`src/rtl/oka_pkg.sv`:
```
// Shared types, constants and helpers for the OKA sub-product engine.
// Optional build macro OKA_ZERO_SKIP_EN is consumed by oka_subproduct_engine_16bit.
package oka_pkg;

    localparam int unsigned OKA_N  = 16;
    localparam int unsigned OKA_H  = OKA_N / 2;
    localparam int unsigned OKA_PW = 2 * OKA_H - 1;
    localparam int unsigned OKA_SW = $clog2(OKA_H);

    typedef logic [OKA_H-1:0]  half_t;
    typedef logic [OKA_PW-1:0] subprod_t;
    typedef logic [OKA_SW-1:0] step_t;

    typedef enum logic [1:0] {IDLE, RUN, DONE} state_t;

    // Latched operand halves: X factors from A, Y factors from B
    typedef struct packed {
        half_t ae;
        half_t ao;
        half_t be;
        half_t bo;
    } halves_t;

    function automatic half_t split_half(input logic [OKA_N-1:0] v, input logic odd);
        half_t h;
        for (int i = 0; i < int'(OKA_H); i++) begin
            h[i] = v[2 * i + (odd ? 1 : 0)];
        end
        return h;
    endfunction

    // Index of the highest set bit; 0 when y is zero so at least one step runs
    function automatic step_t last_step(input half_t y);
        step_t r;
        r = '0;
        for (int i = 0; i < int'(OKA_H); i++) begin
            if (y[i]) r = step_t'(i);
        end
        return r;
    endfunction

endpackage

```
`src/rtl/gf2_serial_mac_lane.sv`:
```
// One bit-serial carry-less multiply lane: acc ^= Xh << step whenever the Y bit is set.
module gf2_serial_mac_lane
    import oka_pkg::*;
(
    input  logic     clk,
    input  logic     rst,
    input  logic     clear,
    input  logic     step_en,
    input  half_t    xh,
    input  logic     yh_bit,
    input  step_t    step,
    output subprod_t acc
);

    subprod_t acc_q, acc_d;

    always_comb begin
        acc_d = acc_q;
        if (clear) begin
            acc_d = '0;
        end else if (step_en && yh_bit) begin
            acc_d = acc_q ^ (subprod_t'(xh) << step);
        end
    end

    always_ff @(posedge clk or posedge rst) begin
        if (rst) acc_q <= '0;
        else     acc_q <= acc_d;
    end

    assign acc = acc_q;

endmodule

```
`src/rtl/oka_subproduct_engine_16bit.sv`:
```
// Splits two 16-bit GF(2) polynomials into even/odd halves and forms the four 8x8 sub-products serially.
// Define OKA_ZERO_SKIP_EN to end RUN after the highest set bit of Be|Bo.
module oka_subproduct_engine_16bit
    import oka_pkg::*;
(
    input  logic              clk,
    input  logic              rst,
    input  logic              in_valid,
    output logic              in_ready,
    input  logic [OKA_N-1:0]  a,
    input  logic [OKA_N-1:0]  b,
    output logic              out_valid,
    input  logic              out_ready,
    output logic [OKA_PW-1:0] p_ee,
    output logic [OKA_PW-1:0] p_eo,
    output logic [OKA_PW-1:0] p_oe,
    output logic [OKA_PW-1:0] p_oo
);

    state_t  state_q;
    step_t   step_q;
    step_t   last_q;
    halves_t ops_q;
    logic    out_valid_q;

    halves_t ops_d;
    step_t   last_d;
    logic    accept;
    logic    step_en;

    always_comb begin
        ops_d.ae = split_half(a, 1'b0);
        ops_d.ao = split_half(a, 1'b1);
        ops_d.be = split_half(b, 1'b0);
        ops_d.bo = split_half(b, 1'b1);
    end

`ifdef OKA_ZERO_SKIP_EN
    assign last_d = last_step(ops_d.be | ops_d.bo);
`else
    assign last_d = step_t'(OKA_H - 1);
`endif

    // in_ready looks through to out_ready so a DONE result can hand off to the next op in one edge
    assign in_ready = (state_q == IDLE) || ((state_q == DONE) && out_ready);
    assign accept   = in_valid && in_ready;
    assign step_en  = (state_q == RUN);

    always_ff @(posedge clk or posedge rst) begin
        if (rst) begin
            state_q     <= IDLE;
            step_q      <= '0;
            last_q      <= '0;
            ops_q       <= '0;
            out_valid_q <= 1'b0;
        end else begin
            case (state_q)
                IDLE: begin
                    if (accept) begin
                        ops_q   <= ops_d;
                        last_q  <= last_d;
                        step_q  <= '0;
                        state_q <= RUN;
                    end
                end
                RUN: begin
                    if (step_q == last_q) begin
                        state_q     <= DONE;
                        out_valid_q <= 1'b1;
                    end else begin
                        step_q <= step_q + step_t'(1);
                    end
                end
                DONE: begin
                    if (out_ready) begin
                        out_valid_q <= 1'b0;
                        if (in_valid) begin
                            ops_q   <= ops_d;
                            last_q  <= last_d;
                            step_q  <= '0;
                            state_q <= RUN;
                        end else begin
                            state_q <= IDLE;
                        end
                    end
                end
                default: begin
                    state_q     <= IDLE;
                    out_valid_q <= 1'b0;
                end
            endcase
        end
    end

    assign out_valid = out_valid_q;

    gf2_serial_mac_lane u_lane_ee (
        .clk     (clk),
        .rst     (rst),
        .clear   (accept),
        .step_en (step_en),
        .xh      (ops_q.ae),
        .yh_bit  (ops_q.be[step_q]),
        .step    (step_q),
        .acc     (p_ee)
    );

    gf2_serial_mac_lane u_lane_eo (
        .clk     (clk),
        .rst     (rst),
        .clear   (accept),
        .step_en (step_en),
        .xh      (ops_q.ae),
        .yh_bit  (ops_q.bo[step_q]),
        .step    (step_q),
        .acc     (p_eo)
    );

    gf2_serial_mac_lane u_lane_oe (
        .clk     (clk),
        .rst     (rst),
        .clear   (accept),
        .step_en (step_en),
        .xh      (ops_q.ao),
        .yh_bit  (ops_q.be[step_q]),
        .step    (step_q),
        .acc     (p_oe)
    );

    gf2_serial_mac_lane u_lane_oo (
        .clk     (clk),
        .rst     (rst),
        .clear   (accept),
        .step_en (step_en),
        .xh      (ops_q.ao),
        .yh_bit  (ops_q.bo[step_q]),
        .step    (step_q),
        .acc     (p_oo)
    );

endmodule

```
`config.mk`:
```
export PLATFORM = ihp-sg13g2
export DESIGN_NAME = oka_subproduct_engine_16bit
export DESIGN_NICKNAME = d
export VERILOG_FILES = /design/src/rtl/oka_pkg.sv /design/src/rtl/gf2_serial_mac_lane.sv /design/src/rtl/oka_subproduct_engine_16bit.sv
export SDC_FILE = /design/constraint.sdc
export NUM_CORES = 1
export LEC_CHECK = 0
export BUFFER_PORTS_ARGS = -buffer_cell sg13g2_buf_2
export CORE_ASPECT_RATIO = 1.5
export CORE_MARGIN = 20
export CORE_UTILIZATION = 40
export DETAILED_ROUTE_END_ITERATION = 10
export PLACE_DENSITY = 0.67
export SKIP_CTS_REPAIR_TIMING = 1
export SYNTH_ARGS = -nofsm -noshare
export SYNTH_HDL_FRONTEND = slang
export SYNTH_SLANG_ARGS = --single-unit
```
`constraint.sdc`:
```
create_clock -name clk -period 1.9 [get_ports clk]
set_input_delay 0.095 -clock clk [delete_from_list [all_inputs] [get_ports clk]]
set_output_delay 0.095 -clock clk [all_outputs]
set_load 0.1 [all_outputs]
```
[Word level (Yosys, flattened, before mapping)]
Cells that the tools add are included.
Cells by class
  add/sub/neg operators: 1
  multipliers: 0
  divide/modulo/power cells: 0
  order comparisons: 1
  equality and inequality tests: 8
  shift operators: 2
  mux-type cells: 33
  bitwise logic cells: 5
  reductions and logical operators: 14
Operator list (count)
  two-way mux 15 bit: 8
  two-way mux 32 bit: 3
  case mux 32 bit (2 select lines): 1
  bitwise XOR 15 bit: 4
  << shifter 8 x 3 -> 15 bit: 2
  two-way mux 3 bit: 7
  inequality test 2 bit (second input constant): 5
  case mux 3 bit (3 select lines): 1
  binary-select mux 1 bit (select 3 bit): 2
  two-way mux 2 bit: 3
  case mux 2 bit (3 select lines): 1
  case mux 3 bit (2 select lines): 1
  AND reduction 3 bit: 2
  nonzero test 2 bit: 3
  two-way mux 1 bit: 5
  AND reduction 5 bit: 1
  logical AND 1 bit: 4
  less-than comparator 3 x 4 -> 1 bit (second input constant): 1
  AND reduction 4 bit: 1
  adder 3 x 1 -> 3 bit (second input constant): 1
  equality test 3 bit: 1
  case mux 1 bit (3 select lines): 1
  nonzero test 3 bit: 1
  equality test 2 x 1 -> 1 bit (second input constant): 1
  4 further kinds: 4
Storage, ports and cells
  bits in registers: 101
  bits in latches: 0
  RAM bits: 0
  memory bits (read-only): 0
  output and inout bits: 62
  memories kept: 0

[Logic depth before layout (Yosys ltp)]
Gate-level depths: netlist of the first run.
  word-level depth: 6
  mapped depth: 8

[Modules after synthesis]
Synthesis of the first run repeated with hierarchy kept, for this count alone.
Unflattened totals
  cells, all modules: 503
  area, all modules: 10540.6 sq um
By module, submodules not included
  gf2_serial_mac_lane: times used 4, cells an instance 98, area an instance 1854.1 sq um, sequential area each 734.8 sq um
  oka_subproduct_engine_16bit: times used 1, cells an instance 111, area an instance 3124.4 sq um, sequential area each 1910.6 sq um

[Worst setup path after synthesis of the first run]
Ideal clock, no wire load.
  path type: register to register
  start point: register step_q[2]
  end point: register u_lane_ee.acc_q[9] (netlist: u_lane_ee.acc[9])
  library setup time: 122 ps
  arrival time: 1043 ps
  required time: 1778 ps
  slack: 734 ps
  stages on the path, launching flop included: 8
  clock period less this slack: 1166 ps
  path through: dfrbpq_1 > buf_8 > mux2_1 > mux4_1 > buf_2 > and2_1 > nand2_1 > mux2_1
On the way
  longest elaborated chain between the ends: 4
  elaborated cells on any way between the ends: 8
Ends and longest elaborated chain
  start, declared: RTL line oka_subproduct_engine_16bit.sv:21  | step_t step_q;
  start signal, assigned: RTL line oka_subproduct_engine_16bit.sv:71  | step_q <= step_q + step_t'(1);
  << shifter 8 x 3 -> 15 bit or binary-select mux 1 bit (select 3 bit) (tied branches): RTL line gf2_serial_mac_lane.sv:22, oka_subproduct_engine_16bit.sv:103
  bitwise XOR 15 bit or two-way mux 1 bit (tied branches): RTL line gf2_serial_mac_lane.sv:22, oka_subproduct_engine_16bit.sv:103
  two-way mux 15 bit or logical AND 1 bit (tied branches): RTL line gf2_serial_mac_lane.sv:21  | end else if (step_en && yh_bit) begin
  two-way mux 15 bit or nonzero test 2 bit (tied branches)
  end signal, assigned: RTL line gf2_serial_mac_lane.sv:27  | if (rst) acc_q <= '0;
  end signal, assigned: RTL line gf2_serial_mac_lane.sv:28  | else acc_q <= acc_d;
  end, declared: RTL line gf2_serial_mac_lane.sv:15  | subprod_t acc_q, acc_d;
Parallel ways exist; a longest one is shown, timed or not. The select of a mux whose other input is x is not followed.
A chain may end at the register's enable or synchronous reset.

[Final worst setup path of the first run]
  start point: register step_q[2]
  end point: register u_lane_eo.acc_q[0] (netlist: u_lane_eo.acc[0])
On the way
  longest elaborated chain between the ends: 4
  elaborated cells on any way between the ends: 8
Ends and longest elaborated chain (RTL line)
  << shifter 8 x 3 -> 15 bit or binary-select mux 1 bit (select 3 bit) (tied branches): gf2_serial_mac_lane.sv:22, oka_subproduct_engine_16bit.sv:114
  bitwise XOR 15 bit or two-way mux 1 bit (tied branches): gf2_serial_mac_lane.sv:22, oka_subproduct_engine_16bit.sv:114
  two-way mux 15 bit or logical AND 1 bit (tied branches): gf2_serial_mac_lane.sv:21
  two-way mux 15 bit or nonzero test 2 bit (tied branches)
  end signal, assigned: gf2_serial_mac_lane.sv:27
  end signal, assigned: gf2_serial_mac_lane.sv:28
  end, declared: gf2_serial_mac_lane.sv:15
Parallel ways exist; a longest one is shown, timed or not. The select of a mux whose other input is x is not followed.

==> impl_metrics.tcl, run 1 <==
set metrics [dict create \
    status "complete, but fails checks" \
    failed_checks "max-fanout violations" \
    clock_power_share_pct 17.8 \
    place_congestion 0.538 \
    grt_pass1_vias 4080 \
    irDropWorstVdd_v 0.0105 \
    fin_skew_ns 0.00912 \
    fin_area_um2 11700 \
    wirelength_mm 19.8 \
    vias 4022 \
    routedWlPerCell_um 30.1 \
    critPathArrivalTime_ns 1.73 \
    ys_seq_area_share_pct 51.5 \
    first_pass_iters 4 \
    finalHoldViolations 0 \
    grt_pass1_wl_mm 29.8 \
    seqCellArea_um2 4850 \
    ys_types 31 \
    period_share_pct 82.0 \
    p_comb_share_pct 41.5 \
    syn_nets 508 \
    synth_top_area_share_pct 51.5 \
    holdPathEnd "out_valid" \
    fillCellCount 1247 \
    powerDensity_nw_per_um2 912 \
    yosysTopAreaCell "dfrbpq_1" \
    postRouteAntennaNets 0 \
    crit_required_ns 2.07 \
    grt_max_degree 17 \
    power_switching_w 0.00389 \
    fmax_mhz 642 \
    tritoncts "done" \
    multi_input_area_um2 4100 \
    whs_ns 0.0378 \
    power_leakage_nw 766 \
    drv_fanout 1 \
    clk_path_buf_depth 2 \
    syn-instance-count 472 \
    post-place-ws_ns 0.352 \
    first_iter_violations 184 \
    diodes 0 \
    worstSetupPathType "reg -> reg" \
    initial_core_util_pct 41.6 \
    cts_buffers 17 \
    clk_pin_slew_worst_paths_ns 0.03 \
    clk_latency_ns 0.30 \
    taps 0 \
    syn_area_um2 9410 \
    setup_tns_ns 0 \
    remaining_drc_errors 0 \
    final_core_util_pct 51.8 \
    p_int_w 0.00681 \
    finalCriticalPeriod_ns 1.56 \
    r2r-end "u_lane_eo.acc[0]" \
    overflow 0 \
    clockRootBuffer "buf_8" \
    coreArea_um2 22600 \
    dp_hpwl_mm 15.5 \
    hold_class "in -> reg" \
    io_pins 98 \
    area_growth_pct 24.6 \
    avgSynthCellArea_um2 19.9 \
    dieArea_um2 37600 \
    grtUsageTotal_pct 7.25 \
    die_x_um 165 \
    r2r_setup_slack_ns 0.34 \
    io_buffers 97 \
    final_nets 683 \
    maxCapViolCount 0 \
    antenna_found_initial 0 \
    swShare_pct 36.4 \
    finalMaxSlewViolations 0 \
    setup.worst_path.end_class "flip-flop" \
    drive_gt1_share_pct 19.3 \
    synth_seq_cells 99 \
    clock-sinks 99 \
    holdPathStages 4 \
    place_area_um2 10400 \
    htree_num_levels 4 \
    die_h_um 228 \
    row_count 48 \
    pwr-share-seq_pct 40.7 \
    cp-start-kind "flip-flop" \
    ys_top_cells_by_area "dfrbpq_1 (52%), mux2_1 (11%), xor2_1 (5.9%)" \
    rsz0062_at_grt "false" \
    yosys_warnings 1 \
    reg2reg_from "step_q[2]" \
    fin_ws_ns 0.342 \
    reg2regPathDepth 7 \
    tightest_slew_ns 0.487 \
    ys.flop_type "dfrbpq_1" \
    maxSlewHeadroom_pct 80.6 \
    setup_viol_count_final 0 \
    crit_fanout 8 \
    worstHoldStart "out_ready" \
    vias_per_cell 6.11 \
]
metrics by stage:
stage	instances	power, W
finish	658	0.0107
global route	658	0.0112
CTS	626	0.0107
detailed placement	596	0.00877
global placement	596	0.00867
floorplan	472	0.00783
final cells by class:
cell class / instances / share of cell area [%]
clock buffer: 17 / 6.39
clock inverter: 13 / 0.603
inverter: 13 / 0.634
multi-input combinational: 325 / 34.9
sequential: 99 / 41.4
timing repair buffer: 191 / 16.1
power by group through the flow:
stage               Clock, W  Sequential (W)  Combinational, W
floorplan                  0         0.00537           0.00246
global placement           0         0.00437           0.00431
detailed placement         0         0.00439           0.00439
CTS                  0.00194         0.00437           0.00440
global route         0.00203         0.00444           0.00475
finish               0.00191         0.00436           0.00444
critical path: stages (launching register included):
cell      delay, ns
dfrbpq_1       0.27
buf_1          0.18
nor2_1         0.07
a21oi_1        0.34
buf_1          0.24
nand3_1        0.14
xor2_1         0.13
nor2_1         0.07
registers in the layout, summed over array words and instances, names as in the netlist:
| name | count |
|---|---|
| u_lane_eo.acc | 15 |
| u_lane_oo.acc | 15 |
| last_q | 1 |
| ops_q | 32 |
| state_q | 2 |
| u_lane_ee.acc | 15 |
| step_q | 3 |
| u_lane_oe.acc | 15 |
| out_valid | 1 |
how the worst max path moves through the flow:
stage / from / to / slack, ns / cells past startpoint
floorplan: rst / last_q[1] / 0.73 / 1
global placement: step_q[2] / u_lane_eo.acc[9] / 0.42 / 7
detailed placement: step_q[2] / u_lane_oo.acc[9] / 0.35 / 7
CTS: step_q[2] / u_lane_eo.acc[9] / 0.34 / 7
global route: step_q[2] / u_lane_eo.acc[8] / 0.22 / 7
finish: step_q[2] / u_lane_eo.acc[0] / 0.34 / 7
routing by layer:
metal / track usage, % / vias to the layer above / wire length (um)
Metal3: 10.4 / 82 / 7920
Metal4: 0 / 0 / 459
Metal5: 0 / - / 0
Metal1: - / 2099 / -
Metal2: 19.5 / 1841 / 11400
kinds of logic (layout without fill, tap and decap cells):
kind of cell	after synthesis	count (layout)	synth area share (%)
buf+inv	48	234	4.94
compound gates	56	56	5.67
flops	99	99	51.5
xor+xnor	39	39	6.02
mux	71	71	16.4
simple gates	159	159	15.4
synthesized netlist by cell type (12+ instances only):
cell type  instances
nand2_1           13
or3_1             18
dfrbpq_1          99
nor2_1            49
mux2_1            58
and2_1            12
xor2_1            38
mux4_1            13
o21ai_1           21
inv_1             12
nand3_1           32
a21oi_1           26
buf_2             16
placed cells by master (no fill, tap or decap), drive strengths merged, types with 6 or more instances in the layout:
cell type and instances:
buf 176, dfrbpq 99, mux2 58, nor2 50
xor2 38, nand3 32, dlygate4sd3 32, a21oi 27
inv 26, o21ai 21, or3 18, nand2 15
mux4 13, and2 12, and3 9, nand4 8
nand2b 6, a22oi 6
Power figures use the tool's default switching activity.
==> run 2, diff against run 1 <==
- clock period: 1.9 -> 1.35 ns (I/O delays scaled with it)
==> run 2 against run 1 <==
The flow still finishes with violations (max-fanout violations). Worst setup slack worse by 0.29 ns. Non-clock buffer count rose by 14. Hold slack worse by 0.026 ns. Core utilization grew 1.8 points. Register-to-register slack got worse by 0.29 ns. Global-route usage shrank 0.074 points. Die area unchanged. Sequential power is 40% higher. First-iteration DRC count rose by 15%. Clock power is 40% higher. Clock-buffer cell count stayed put. Critical endpoint is now u_lane_oo.acc[6]. Largest cell class unchanged.
==> impl_metrics.tcl, run 2 (synthesis results as in run 1) <==
set metrics [dict create \
    status "complete, but fails checks" \
    failed_checks "max-fanout violations" \
    place_congestion 0.532 \
    first_pass_iters 4 \
    cts_buffers 17 \
    grt_pass1_wl_mm 29.5 \
    multi_input_area_um2 4110 \
    powerDensity_nw_per_um2 1300 \
    pwr-share-seq_pct 38.8 \
    postRouteAntennaNets 0 \
    routedWlPerCell_um 29.5 \
    grt_max_degree 17 \
    power_switching_w 0.00559 \
    critPathArrivalTime_ns 1.46 \
    fmax_mhz 773 \
    maxCapViolCount 0 \
    fillCellCount 1219 \
    overflow 0 \
    setup_viol_count_final 0 \
    clk_path_buf_depth 2 \
    tritoncts "done" \
    io_pins 98 \
    row_count 48 \
    reg2reg_from "step_q[2]" \
    clock_power_share_pct 17.0 \
    final_nets 697 \
    largest_reg_flops 32 \
    wirelength_mm 19.9 \
    p_int_w 0.0102 \
    final_core_util_pct 53.6 \
    p_comb_share_pct 44.3 \
    wl_metal4_um 537 \
    most-common-layout-cells "buf_2 (113), dfrbpq_1 (98), mux2_1 (58)" \
    drive_gt1_share_pct 23.7 \
    top_register "ops_q" \
    grt_pass1_vias 4061 \
    antenna_found_initial 0 \
    clock-sinks 99 \
    finalNonFillerCells 672 \
    vias_per_cell 6.13 \
    tightest_slew_ns 0.340 \
    power.total_w 0.0158 \
    clk_pin_slew_worst_paths_ns 0.03 \
    worstHoldStart "out_ready" \
    io_buffers 97 \
    finalCriticalPeriod_ns 1.29 \
    route.metal3.wl_mm 7.61 \
    vias 4121 \
    drv_fanout 1 \
    taps 0 \
    finalMaxSlewViolations 0 \
    first_iter_violations 211 \
    seqCellArea_um2 4850 \
    cp-startpoint "step_q[2]" \
    crit_required_ns 1.52 \
    initial_core_util_pct 41.6 \
    die_h_um 228 \
    grtUsageTotal_pct 7.17 \
    power_leakage_nw 750 \
    period_share_pct 95.8 \
    cp-start-kind "flip-flop" \
    clockRootBuffer "buf_8" \
    area_growth_pct 29.0 \
    remaining_drc_errors 0 \
    coreArea_um2 22600 \
    clk_latency_ns 0.30 \
    dp_cells 609 \
    fin_skew_ns 0.00851 \
    dp_hpwl_mm 15.9 \
    diodes 0 \
    swShare_pct 35.5 \
    crit_fanout 8 \
    dieArea_um2 37600 \
    place_area_um2 10700 \
    finalHoldViolations 0 \
    setup_tns_ns 0 \
    final_common_cell "buf_2" \
    htree_num_levels 4 \
    metal2_length_mm 11.7 \
    maxSlewHeadroom_pct 86.4 \
    rsz0062_at_grt "true" \
    fin_area_um2 12100 \
    worstSetupPathType "reg -> reg" \
    hold_class "in -> reg" \
    die_x_um 165 \
    irDropWorstVdd_v 0.0139 \
    setup.worst_path.end_class "flip-flop" \
]
==> run 2: metal layers <==
| metal | share of wire (%) | vias up | GRT usage, % |
|---|---|---|---|
| Metal4 | 2.7 | 2 | 0 |
| Metal5 | 0.14 | - | 0 |
| Metal2 | 59 | 1905 | 19.7 |
| Metal3 | 38 | 79 | 9.96 |
| Metal1 | - | 2135 | - |
==> run 2: power by group through the flow <==
| stage | clock, W | sequential, W | combinational, W |
|---|---|---|---|
| 4_1_cts | 0.00272 | 0.00612 | 0.00681 |
| 3_3_place_gp | 0 | 0.00614 | 0.00668 |
| 3_5_place_dp | 0 | 0.00615 | 0.00678 |
| 6_report | 0.00267 | 0.00611 | 0.00697 |
| 2_1_floorplan | 0 | 0.00755 | 0.00347 |
| 5_1_grt | 0.00282 | 0.00622 | 0.00739 |
==> run 2: area by class of cell <==
cell class / instances / share of cell area [%]
clock buffers: 17 / 6.17
inverters: 13 / 0.613
clock inverters: 13 / 0.583
flip-flops and latches: 99 / 40.0
multi-input cells: 325 / 33.8
repair buffers: 205 / 18.8
==> run 2: worst max-delay path: stages, from the launching register on <==
cell,delay (ns)
dfrbpq_2,0.20
buf_8,0.09
mux2_1,0.13
mux4_1,0.21
buf_2,0.12
nand2_2,0.09
buf_4,0.11
or3_1,0.15
a21oi_1,0.07
==> run 2: worst paths after layout <==
path	end	slack, ns	cells after the start
max	u_lane_oo.acc[6]	0.06	8
min	out_valid	0.01	4
max reg2reg	u_lane_oo.acc[6]	0.06	8
min reg2reg	out_valid	0.30	2
max in group asynchronous	ops_q[0]	0.83	4
min in group asynchronous	ops_q[13]	0.05	2
==> run 2: through the flow <==
step,hold slack [ns],worst slack [ns]
2_1_floorplan,0.197,0.184
3_3_place_gp,0.256,0.0496
3_5_place_dp,0.257,-0.0283
4_1_cts,-0.0676,-0.0587
5_1_grt,0.0304,-0.0103
6_report,0.0121,0.0562
==> run 3, diff against run 2 <==
- BUFFER_PORTS_ARGS: -buffer_cell sg13g2_buf_2 -> -buffer_cell sg13g2_buf_1
==> run 3 against run 2 <==
The run still ends with max-fanout violations unresolved. Combinational power is 2% lower. Fmax is 1.6% lower. Sequential power hardly changed. Highest routed layer is now Metal4.
==> impl_metrics.tcl, run 3 (synthesis results as in run 1) <==
set metrics [dict create \
    htree_num_levels 4 \
    clk_latency_ns 0.30 \
    area_growth_pct 26.9 \
    io_pins 98 \
    grt_max_degree 17 \
    place_congestion 0.533 \
    grtUsageTotal_pct 7.03 \
    status "complete, but fails checks" \
    first_pass_iters 4 \
    coreArea_um2 22600 \
    rsz0062_at_grt "true" \
    reg2regPathDepth 8 \
    crit_fanout 8 \
    maxCapViolCount 0 \
    first_iter_violations 172 \
    final_nets 700 \
    finalHoldViolations 0 \
    crit_required_ns 1.53 \
    finalNonFillerCells 675 \
    remaining_drc_errors 0 \
    power.total_w 0.0156 \
    setup.worst_path.end_class "flip-flop" \
    r2r_setup_slack_ns 0.03 \
    overflow 0 \
    drive_gt1_share_pct 10.7 \
    cp-start-kind "flip-flop" \
    period_share_pct 97.4 \
    final_common_cell "buf_1" \
    setup_viol_count_final 0 \
    antenna_found_initial 0 \
    failed_checks "max-fanout violations" \
    route.metal3.wl_mm 7.64 \
    diodes 0 \
    grt_pass1_wl_mm 29.0 \
    reg2reg_from "step_q[2]" \
    taps 0 \
    critPathArrivalTime_ns 1.49 \
    fin_skew_ns 0.0126 \
    finalCriticalPeriod_ns 1.32 \
    multi_input_area_um2 4110 \
    clk_path_buf_depth 2 \
    cp-startpoint "step_q[2]" \
    vias 4120 \
    initial_core_util_pct 41.6 \
    dp_cells 609 \
    seqCellArea_um2 4850 \
    row_count 48 \
    drv_fanout 1 \
    clockRootBuffer "buf_8" \
    fmax_mhz 760 \
    clk_pin_slew_worst_paths_ns 0.03 \
    fillCellCount 1249 \
    grt_pass1_vias 3982 \
    r2r-end "u_lane_oo.acc[5]" \
    clock-sinks 99 \
    die_h_um 228 \
    hold_class "in -> async" \
    wirelength_mm 19.9 \
    tritoncts "done" \
    io_buffers 97 \
    most-common-layout-cells "buf_1 (134), dfrbpq_1 (97), mux2_1 (58)" \
    place_area_um2 10500 \
    worstSetupPathType "reg -> reg" \
    powerDensity_nw_per_um2 1310 \
    top_register "ops_q" \
    highest_layer "Metal4" \
    fin_area_um2 11900 \
    dieArea_um2 37600 \
    routedWlPerCell_um 29.5 \
    cts_buffers 17 \
    maxSlewHeadroom_pct 81.7 \
    finalMaxSlewViolations 0 \
    die_x_um 165 \
    postRouteAntennaNets 0 \
    tightest_slew_ns 0.460 \
    setup_tns_ns 0 \
    power_leakage_nw 754 \
    largest_reg_flops 32 \
    irDropWorstVdd_v 0.0107 \
    dp_hpwl_mm 15.8 \
    wl_metal4_um 362 \
    metal2_length_mm 11.9 \
    vias_per_cell 6.10 \
]
run 3: changes by cell type in the layout (fill, tap and decap cells not counted), sizes merged:
| cell | previous run | this run |
|---|---|---|
| buf | 190 | 193 |
run 3: layout make-up:
class                           instances  share of cell area [%]
Sequential cell                        99                    40.6
Clock buffer                           17                    6.27
Timing Repair Buffer                  208                    17.4
Multi-Input combinational cell        325                    34.4
Inverter                               13                   0.638
Clock inverter                         13                   0.592
run 3: worst max-delay path by stage:
stage                            end  cells past startpoint
global route        u_lane_eo.acc[2]                      7
floorplan           u_lane_ee.acc[9]                      7
finish              u_lane_oo.acc[5]                      8
detailed placement  u_lane_oo.acc[9]                      7
global placement    u_lane_eo.acc[9]                      7
CTS                 u_lane_eo.acc[3]                      8
run 3: critical path, stage by stage, from the launching register on:
cell and delay (ns):
dfrbpq_2 0.19, buf_8 0.09, mux2_1 0.14, mux4_1 0.24, buf_2 0.12, nand2_2 0.08, buf_2 0.11, or3_1 0.16
a21oi_2 0.07
run 3: where the power goes:
part	internal, W	switching, W
Clock	0.00180	0.000893
Combinational	0.00272	0.00407
Sequential	0.00547	0.000646
run 3: metrics by stage:
stage | hold WS [ns] | setup WS (ns) | util, %
finish | 0.0359 | 0.0347 | 52.7
global route | 0.0326 | -0.0232 | 52.7
detailed placement | 0.258 | -0.0263 | 46.3
CTS | -0.0682 | -0.0393 | 50.0
floorplan | 0.197 | 0.184 | -
global placement | 0.258 | 0.0194 | 46.3
run 3: layer usage:
layer | vias up | global-route usage, %
Metal3 | 69 | 9.59
Metal5 | - | 0
Metal4 | 0 | 0.0592
Metal1 | 2135 | -
Metal2 | 1916 | 19.5
